[src/rtl/serial_bit_comparator_if.sv]
`default_nettype none
// ============================================================================
// Module      : serial_bit_comparator_if
// Description : Control, bit-stream and result bundle for serial_bit_comparator.
// Revision    : 1.0 - initial release
// ============================================================================
interface serial_bit_comparator_if;
    logic start;
    logic sig;
    logic bit_valid;
    logic a_bit;
    logic b_bit;
    logic bit_ready;
    logic busy;
    logic done;
    logic lg;
    logic eq;
    logic ls;

    modport master (
        output start, sig, bit_valid, a_bit, b_bit,
        input  bit_ready, busy, done, lg, eq, ls
    );

    modport slave (
        input  start, sig, bit_valid, a_bit, b_bit,
        output bit_ready, busy, done, lg, eq, ls
    );
endinterface
`default_nettype wire

[src/rtl/serial_bit_comparator.sv]
`default_nettype none
// ============================================================================
// Module      : serial_bit_comparator
// Description : MSB-first bit-serial signed/unsigned magnitude comparator.
// Revision    : 1.0 - initial release
// ============================================================================
module serial_bit_comparator #(
    parameter int WIDTH = 4
) (
    input  wire logic              clk,
    input  wire logic              rst_n,
    serial_bit_comparator_if.slave bus
);
    localparam int                 CNT_W   = $clog2(WIDTH);
    localparam logic [CNT_W-1:0]   CNT_MAX = CNT_W'(WIDTH - 1);

    typedef enum logic [1:0] {
        IDLE  = 2'd0,
        SHIFT = 2'd1,
        DONE  = 2'd2
    } state_t;

    state_t             state_q, state_d;
    logic [CNT_W-1:0]   cnt_q, cnt_d;
    logic               sig_q, sig_d;
    logic               decided_q, decided_d;
    logic               a_gt_q, a_gt_d;
    logic               msb_diff_q, msb_diff_d;
    logic               lg_q, lg_d;
    logic               eq_q, eq_d;
    logic               ls_q, ls_d;
    logic               w_beat;

    assign w_beat = (state_q == SHIFT) && bus.bit_valid;

    always_ff @(posedge clk or negedge rst_n) begin
        if (!rst_n) begin
            state_q    <= IDLE;
            cnt_q      <= '0;
            sig_q      <= 1'b0;
            decided_q  <= 1'b0;
            a_gt_q     <= 1'b0;
            msb_diff_q <= 1'b0;
            lg_q       <= 1'b0;
            eq_q       <= 1'b0;
            ls_q       <= 1'b0;
        end else begin
            state_q    <= state_d;
            cnt_q      <= cnt_d;
            sig_q      <= sig_d;
            decided_q  <= decided_d;
            a_gt_q     <= a_gt_d;
            msb_diff_q <= msb_diff_d;
            lg_q       <= lg_d;
            eq_q       <= eq_d;
            ls_q       <= ls_d;
        end
    end

    always_comb begin
        state_d    = state_q;
        cnt_d      = cnt_q;
        sig_d      = sig_q;
        decided_d  = decided_q;
        a_gt_d     = a_gt_q;
        msb_diff_d = msb_diff_q;
        lg_d       = lg_q;
        eq_d       = eq_q;
        ls_d       = ls_q;

        case (state_q)
            IDLE: begin
                if (bus.start) begin
                    state_d    = SHIFT;
                    cnt_d      = CNT_MAX;
                    sig_d      = bus.sig;
                    decided_d  = 1'b0;
                    a_gt_d     = 1'b0;
                    msb_diff_d = 1'b0;
                end
            end
            SHIFT: begin
                if (w_beat) begin
                    if (cnt_q == CNT_MAX) begin
                        msb_diff_d = bus.a_bit ^ bus.b_bit;
                    end
                    // The first differing bit (MSB first) settles the magnitude order.
                    if (!decided_q && (bus.a_bit != bus.b_bit)) begin
                        decided_d = 1'b1;
                        a_gt_d    = bus.a_bit;
                    end
                    if (cnt_q == '0) begin
                        state_d = DONE;
                        // Signed operands with differing sign bits invert the unsigned order.
                        eq_d = ~decided_d;
                        lg_d = decided_d &  (a_gt_d ^ (sig_q & msb_diff_d));
                        ls_d = decided_d & ~(a_gt_d ^ (sig_q & msb_diff_d));
                    end else begin
                        cnt_d = cnt_q - CNT_W'(1);
                    end
                end
            end
            DONE: begin
                state_d = IDLE;
            end
            default: begin
                state_d = IDLE;
            end
        endcase
    end

    assign bus.bit_ready = (state_q == SHIFT);
    assign bus.busy      = (state_q != IDLE);
    assign bus.done      = (state_q == DONE);
    assign bus.lg        = lg_q;
    assign bus.eq        = eq_q;
    assign bus.ls        = ls_q;

endmodule
`default_nettype wire
[src/flat_wrapper.sv]
// flat-port wrapper written by rule: the top's interface ports become plain ports
module serial_bit_comparator_flat 
#(
    parameter int WIDTH = 4
)
  (clk, rst_n, bus_start, bus_sig, bus_bit_valid, bus_a_bit, bus_b_bit, bus_bit_ready, bus_busy, bus_done, bus_lg, bus_eq, bus_ls);
  serial_bit_comparator_if bus_i ();
  input  wire logic clk;
  input  wire logic rst_n;
  input wire logic [$bits(bus_i.start)-1:0] bus_start;
  input wire logic [$bits(bus_i.sig)-1:0] bus_sig;
  input wire logic [$bits(bus_i.bit_valid)-1:0] bus_bit_valid;
  input wire logic [$bits(bus_i.a_bit)-1:0] bus_a_bit;
  input wire logic [$bits(bus_i.b_bit)-1:0] bus_b_bit;
  output wire logic [$bits(bus_i.bit_ready)-1:0] bus_bit_ready;
  output wire logic [$bits(bus_i.busy)-1:0] bus_busy;
  output wire logic [$bits(bus_i.done)-1:0] bus_done;
  output wire logic [$bits(bus_i.lg)-1:0] bus_lg;
  output wire logic [$bits(bus_i.eq)-1:0] bus_eq;
  output wire logic [$bits(bus_i.ls)-1:0] bus_ls;
  assign bus_i.start = bus_start;
  assign bus_i.sig = bus_sig;
  assign bus_i.bit_valid = bus_bit_valid;
  assign bus_i.a_bit = bus_a_bit;
  assign bus_i.b_bit = bus_b_bit;
  assign bus_bit_ready = bus_i.bit_ready;
  assign bus_busy = bus_i.busy;
  assign bus_done = bus_i.done;
  assign bus_lg = bus_i.lg;
  assign bus_eq = bus_i.eq;
  assign bus_ls = bus_i.ls;
  serial_bit_comparator #(.WIDTH(WIDTH)) u_core (.clk(clk), .rst_n(rst_n), .bus(bus_i));
endmodule
[config.mk]
export PLATFORM = ihp-sg13g2
export DESIGN_NAME = serial_bit_comparator_flat
export DESIGN_NICKNAME = d
export VERILOG_FILES = /design/src/rtl/serial_bit_comparator_if.sv /design/src/rtl/serial_bit_comparator.sv /design/src/flat_wrapper.sv
export SDC_FILE = /design/constraint.sdc
export NUM_CORES = 1
export LEC_CHECK = 0
export ABC_CLOCK_PERIOD_IN_PS = 1000
export BUFFER_PORTS_ARGS = -buffer_cell sg13g2_buf_2
export CAP_MARGIN = 20
export CORE_MARGIN = 20
export CORE_UTILIZATION = 26
export CTS_CLUSTER_DIAMETER = 60
export DETAILED_ROUTE_END_ITERATION = 8
export GPL_ROUTABILITY_DRIVEN = 0
export PLACE_DENSITY = 0.57
export SYNTH_ARGS = -nofsm -noshare
export SYNTH_HDL_FRONTEND = slang
export SYNTH_SLANG_ARGS = --single-unit
[constraint.sdc]
create_clock -name clk -period 1 [get_ports clk]
set_clock_uncertainty 0.2 [all_clocks]
set_input_delay 0.3 -clock clk [delete_from_list [all_inputs] [get_ports clk]]
set_output_delay 0.3 -clock clk [all_outputs]
set_load 0.005 [all_outputs]
==> summary.txt, run 1 <==
Areal power density over the cells = 1310 nW/um^2
RSZ-0062 raised after global routing = yes
H-tree Lvls = 1
Worst endpoint required time = 500 ps
Tot GR Track Use = 2.77%
Setup TNS after final layout = -788 ps
CTS root buf = sg13g2_buf_2
Fin crit period = 1120 ps
Arrival time at the worst endpoint = 620 ps
Count of antenna diodes in the layout = 0
Sequential standard cell area = 543 um^2
Startpoint type of the worst setup path = flip-flop
Failing checks = setup timing
Post-layout nets = 103
Peak supply drop = 12.5 mV
Sum of routed wire segments on Metal2 = 975 um
Vertical die dimension = 102 um
CTS Sinks = 11
Vias/cell = 4.93
Syn Std Cell Area = 1010 um^2
Top cells by area in the synthesized netlist = sg13g2_dfrbpq_1 54%, sg13g2_o21ai_1 7.2%, sg13g2_mux2_1 5.4%
Die Span X = 102 um
Worst-case setup margin in the final layout = -123 ps
Final global-route overflow total = 0
Internal portion of total power = 1.36 mW
Final setup vio count = 13
Sequential fraction of the synthesis area = 53.5%
ANT nets after route = 0
Outcome = finished with violations
Per-instance average area after synthesis = 17.7 um^2
Clock transition at path regs = 70 ps
Worst-skew pair later-pin latency = 160 ps
Max-fanout violation count = 0
Worst Setup End Kind = output pin
Flop and latch count out of synthesis = 11
Final Routed Wirelength = 1.89 mm
Slew Limit Fails = 0
Power share of the clock group = 8.8%
Metal4 WL = 3 um
Final-layout fill cell count = 234
Register-to-register setup slack = -110 ps
Combinational group share of total power = 39.6%
Power consumption = 1.82 mW
Via count of the first global-routing pass = 534
Crit Path Category = reg -> out
Count of port buffers added during placement = 12
Net Count, Synth = 64
Post-route DRC violation count = 0
Cell accounting for the most synthesized area = sg13g2_dfrbpq_1
Initial core utilization = 28.7%
Cell count after synthesis = 57
Sw Share = 25.6%
Warnings from Yosys = 1
Fin crit share = 112%
Vias = 468
Slew headroom = 95.7%
Fmax = 890 MHz
Path class of the lowest-slack min-delay path = reg -> reg
Synth unique cells = 19
Net load switching power = 0.466 mW
Portion of synthesized cell area occupied by the leading cell type = 53.5%
Static Leakage = 139 nW
Placeable core region = 3510 um^2
Total iterations of the first detailed-routing run = 3
Largest fanout on the critical path = 3
Number of antenna violations at the first check in global routing = 0
Site row count = 15
Clock buffers created by TritonCTS = 3
Average routed wire per standard cell = 19.9 um
DRT iter0 DRCs = 19
DR WL Metal3 = 908 um
Maximum number of pins on one net before global-route repair = 9
Final HPWL from detailed placement = 1.41 mm
Max-cap violations = 0
Total count of hold-check failures in the final report = 0
Maximum clock path buffer count = 2
Die Outline Area = 10500 um^2
Sequential cell fraction of total power = 51.6%
Tapcells inserted = 0
TritonCTS clock tree = built
Count of pins on the block boundary = 13
Multi-input combinational cell area = 463 um^2
Uppermost routed layer = Metal4
Depth of the most critical reg-to-reg path = 5
Global-route wire length before repair = 3.11 mm
Cells on Worst Hold Path = 2
Share of post-route cells with drive strength above 1 = 37.9%
Layout overhead on the synthesized area = 38.6%
Measured slew at the worst slew-check pin = 109 ps
Setup slack after placement = -211 ps
-- power groups by stage --
stage | clock network [mW] | registers (mW) | logic (mW)
floorplan | 0 | 0.945 | 0.356
CTS | 0.165 | 0.941 | 0.668
global route | 0.187 | 0.955 | 0.805
finish | 0.161 | 0.939 | 0.722
detailed placement | 0 | 0.949 | 0.573
global placement | 0 | 0.946 | 0.573
-- per-layer routing --
metal / up-vias / global-route usage (%)
Metal1: 270 / -
Metal2: 196 / 5.93
Metal3: 2 / 5.20
Metal4: 0 / 0
Metal5: - / 0
-- cells in the mapped netlist, drive strengths merged --
cell type  number
a21o            1
xnor2           1
xor2            2
nor2b           2
dfrbpq         11
nand2b          3
and2            5
nand3           1
mux2            4
inv             2
nor2            7
buf             1
o21ai           8
a21oi           2
nand2           7
-- final timing paths --
check                                        to         startpoint
worst min register to register    u_core.bus.lg      u_core.bus.lg
worst min-delay path              u_core.bus.lg      u_core.bus.lg
worst max-delay path              bus_bit_ready  u_core.state_q[0]
max in group asynchronous       u_core.cnt_q[1]              rst_n
worst max register to register    u_core.bus.eq  u_core.state_q[0]
min in group asynchronous         u_core.bus.eq              rst_n
-- area by class of cell --
type | instances | area share [%]
multi-input combinational | 43 | 33.2
inverter | 2 | 0.780
timing repair buffer | 35 | 24.8
sequential | 11 | 38.9
clock inverter | 1 | 0.390
clock buffer | 3 | 1.95
-- sequential cells by signal (all words and copies together) (netlist names) --
| name | count |
|---|---|
| u_core.cnt_q | 2 |
| u_core.state_q | 2 |
| u_core.a_gt_q | 1 |
| u_core.bus.eq | 1 |
| u_core.bus.lg | 1 |
| u_core.bus.ls | 1 |
| u_core.decided_q | 1 |
| u_core.msb_diff_q | 1 |
| u_core.sig_q | 1 |
-- critical path: stages, from the launching register on --
cell	delay (ps)
sg13g2_dfrbpq_2	210
sg13g2_nor2b_2	100
sg13g2_buf_2	80
sg13g2_buf_2	70
-- cells by family (layout without fill, tap and decap cells) --
| group | Yosys count | after routing | synth area share (%) |
|---|---|---|---|
| compound gates | 11 | 11 | 10.3 |
| buf+inv | 3 | 41 | 3.42 |
| flops | 11 | 11 | 53.5 |
| mux | 4 | 4 | 7.39 |
| simple gates | 25 | 25 | 21.1 |
| xor+xnor | 3 | 3 | 4.32 |
-- stage by stage --
stage          cells  cell area, um^2  hold slack, ps  util, %
2_1_floorplan     57             1010            74.7        -
3_3_place_gp      84             1230            79.1     35.0
3_5_place_dp      84             1230            81.8     35.0
4_1_cts           94             1350             101     38.4
5_1_grt           95             1400             108     39.7
6_report          95             1400            98.1     39.7
-- layout by cell type, fill, tap and decap left out, drive strengths merged, types with 3 or more instances in the layout --
cell type   n
mux2        4
o21ai       8
buf        38
nor2        7
dfrbpq     11
nand2b      3
inv         3
and2        5
nand2       7
-- repair_timing --
item / in CTS / in global routing
endpoints found under the setup margin: 11 / 14
hold endpoints to repair: 0 / 0
cloned: 0 / 0
resized for setup: 11 / 6
hold buffers: 0 / 0
setup buffers: 6 / 2
pin swaps: 8 / 3
(Power assumes the default switching activity.)
==> inputs of run 2 (changes only) <==
==> constraint.sdc (replaced) <==
create_clock -name clk -period 1 [get_ports clk]
set_clock_uncertainty 0.2 [all_clocks]
set_input_delay 0 -clock clk [delete_from_list [all_inputs] [get_ports clk]]
set_output_delay 0 -clock clk [all_outputs]
set_load 0.005 [all_outputs]
==> run 2 against run 1 <==
  * The flow still finishes with violations (setup timing)
  * Combinational power shrank 8.9%
  * Largest power group unchanged
  * Via count grew 9.6%
  * Hold slack lost 93 ps
  * Highest routed layer unchanged
  * First-iteration DRC count shrank 37%
  * Die area is the same
  * Final cell count grew 2.1%
  * Utilization shrank 0.41 points
  * Global-route usage shrank 0.089 points
  * Register-to-register slack gained 50 ps
  * Non-clock buffer count grew 2
  * Critical path type is now reg -> reg
  * Wire length grew 3.8%
==> summary.txt, run 2 (synthesis gave the netlist of run 1 again) <==
Outcome = finished with violations (unchanged)
Failing checks = setup timing (unchanged)
Total iterations of the first detailed-routing run = 3 (unchanged)
Placeable core region = 3510 um^2 (unchanged)
WHS = 5.05 ps (was 98.1 ps)
Static Leakage = 137 nW (was 139 nW)
Path class of the lowest-slack min-delay path = in -> reg (was reg -> reg)
Fin crit share = 106% (was 112%)
Max-cap violations = 0 (unchanged)
Most frequent standard cell in the layout excluding fill and tap cells = sg13g2_buf_2 (unchanged)
Peak supply drop = 5.06 mV (was 12.5 mV)
Average routed wire per standard cell = 20.2 um (was 19.9 um)
Largest registers in the final layout = u_core.cnt_q: 2 flops, u_core.state_q: 2 flops (unchanged)
Count of pins on the block boundary = 13 (unchanged)
ANT nets after route = 0 (unchanged)
Worst hold endpoint = u_core.bus.ls (was u_core.bus.lg)
Final HPWL from detailed placement = 1.45 mm (was 1.41 mm)
Global-route wire length before repair = 3.00 mm (was 3.11 mm)
Count of antenna diodes in the layout = 0 (unchanged)
Maximum number of pins on one net before global-route repair = 9 (unchanged)
Clock transition at path regs = 70 ps (about the same)
Slew headroom = 95.2% (was 95.7%)
Site row count = 15 (unchanged)
Startpoint of the worst-slack reg-to-reg timing path = u_core.state_q[0] (unchanged)
Post-layout nets = 105 (was 103)
Initial core utilization = 28.7% (unchanged)
Vias = 513 (was 468)
Fraction of the core area covered by cells at the end of the flow = 39.3% (was 39.7%)
Layout overhead on the synthesized area = 37.1% (was 38.6%)
Tot GR Track Use = 2.68% (was 2.77%)
Areal power density over the cells = 1270 nW/um^2 (was 1310 nW/um^2)
Final Routed Wirelength = 1.96 mm (was 1.89 mm)
Depth of the most critical reg-to-reg path = 4 (was 5)
Largest fanout on the critical path = 5 (was 3)
Vertical die dimension = 102 um (unchanged)
Worst-case setup margin in the final layout = -62.9 ps (was -123 ps)
DRT iter0 DRCs = 12 (was 19)
Tapcells inserted = 0 (unchanged)
Clock buffers created by TritonCTS = 3 (unchanged)
Total count of hold-check failures in the final report = 0 (unchanged)
Maximum clock path buffer count = 2 (unchanged)
TritonCTS clock tree = built (unchanged)
Post-route insts no fill = 97 (was 95)
Crit Path Category = reg -> reg (was reg -> out)
Commonest non-fill, non-tap cells in the layout = 18 x sg13g2_buf_2, 16 x sg13g2_buf_1, 8 x sg13g2_o21ai_1, 8 x sg13g2_dfrbpq_1, 7 x sg13g2_nor2_1 (was 18 x sg13g2_buf_2, 16 x sg13g2_buf_1, 9 x sg13g2_dfrbpq_1)
Max-fanout violation count = 0 (unchanged)
Worst endpoint required time = 850 ps (was 500 ps)
Fin crit period = 1060 ps (was 1120 ps)
Critical register-to-register path endpoint = u_core.bus.eq (unchanged)
CTS root buf = sg13g2_buf_2 (unchanged)
Cells on Worst Hold Path = 5 (was 2)
Power consumption = 1.76 mW (was 1.82 mW)
Vias/cell = 5.29 (was 4.93)
CTS Sinks = 11 (unchanged)
Measured slew at the worst slew-check pin = 120 ps (was 109 ps)
Arrival time at the worst endpoint = 910 ps (was 620 ps)
Share of post-route cells with drive strength above 1 = 28.9% (was 37.9%)
Area post-placement = 1200 um^2 (was 1230 um^2)
Fmax = 941 MHz (was 890 MHz)
Slew Limit Fails = 0 (unchanged)
Final setup vio count = 5 (was 13)
Final-layout fill cell count = 238 (was 234)
RSZ-0062 raised after global routing = yes (unchanged)
Via count of the first global-routing pass = 474 (was 534)
Setup TNS after final layout = -191 ps (was -788 ps)
Die Span X = 102 um (unchanged)
Register-to-register setup slack = -60 ps (was -110 ps)
Count of port buffers added during placement = 12 (unchanged)
Final global-route overflow total = 0 (unchanged)
H-tree Lvls = 1 (unchanged)
Number of antenna violations at the first check in global routing = 0 (unchanged)
Start point of the worst min-delay path = bus_a_bit (was u_core.bus.lg)
Startpoint type of the worst setup path = flip-flop (unchanged)
Setup slack after placement = -52.3 ps (was -211 ps)
Die Outline Area = 10500 um^2 (unchanged)
Placed Cells = 82 (was 84)
Worst Setup End Kind = flip-flop (was output pin)
Final design area excluding fillers = 1380 um^2 (was 1400 um^2)
Worst-skew pair later-pin latency = 170 ps (was 160 ps)
Post-route DRC violation count = 0 (unchanged)
==> run 2: changes by cell type in the layout (fill, tap and decap cells not counted), moves of 2 or more <==
cell | before | now
sg13g2_dlygate4sd3_1 | 0 | 6
sg13g2_buf_8 | 4 | 0
sg13g2_a21oi_1 | 0 | 2
sg13g2_a21oi_2 | 2 | 0
sg13g2_nor2_1 | 5 | 7
sg13g2_nor2_2 | 2 | 0
==> run 2: worst max path at each step <==
stage | to | from | depth (start not counted) | slack (ps)
global route | u_core.bus.eq | u_core.state_q[0] | 4 | -90
global placement | u_core.bus.lg | u_core.cnt_q[1] | 5 | -30
floorplan | u_core.bus.eq | u_core.state_q[0] | 5 | -100
finish | u_core.bus.eq | u_core.state_q[0] | 4 | -60
CTS | u_core.cnt_q[0] | u_core.state_q[0] | 5 | -60
detailed placement | u_core.bus.lg | u_core.cnt_q[1] | 5 | -50
==> run 2: final cells by class <==
| cell class | count | area [um^2] | share of cell area, % |
|---|---|---|---|
| Clock buffer | 3 | 27.2 | 1.97 |
| Timing Repair Buffer | 37 | 350 | 25.4 |
| Multi-Input combinational cell | 43 | 443 | 32.1 |
| Inverter | 2 | 10.9 | 0.788 |
| Sequential cell | 11 | 544 | 39.4 |
| Clock inverter | 1 | 5.44 | 0.394 |
==> run 2: power breakdown <==
part	internal (mW)	switching [mW]
clock network	0.0629	0.0903
logic	0.369	0.289
registers	0.870	0.0772
total	1.30	0.457
==> run 2: timing repair <==
item / 4_1_cts / 5_1_grt
hold buffers: 6 / 0
setup endpoints to repair: 7 / 9
setup buffers: 1 / 4
cloned: 0 / 0
pin swaps: 1 / 3
endpoints found under the hold margin: 15 / 0
gates resized for setup: 4 / 4
==> run 2: worst max-delay path, cell delays in order, from the launching register on <==
cell	delay, ps
sg13g2_dfrbpq_2	210
sg13g2_nor2b_2	110
sg13g2_and2_1	120
sg13g2_and2_2	130
sg13g2_mux2_2	180
==> run 2: routing by layer <==
layer / GRT usage (%) / wire, um / vias up
Metal2: 7.08 / 1150 / 231
Metal1: - / - / 276
Metal3: 4.04 / 789 / 6
Metal5: 0 / 0 / -
Metal4: 0 / 19 / 0
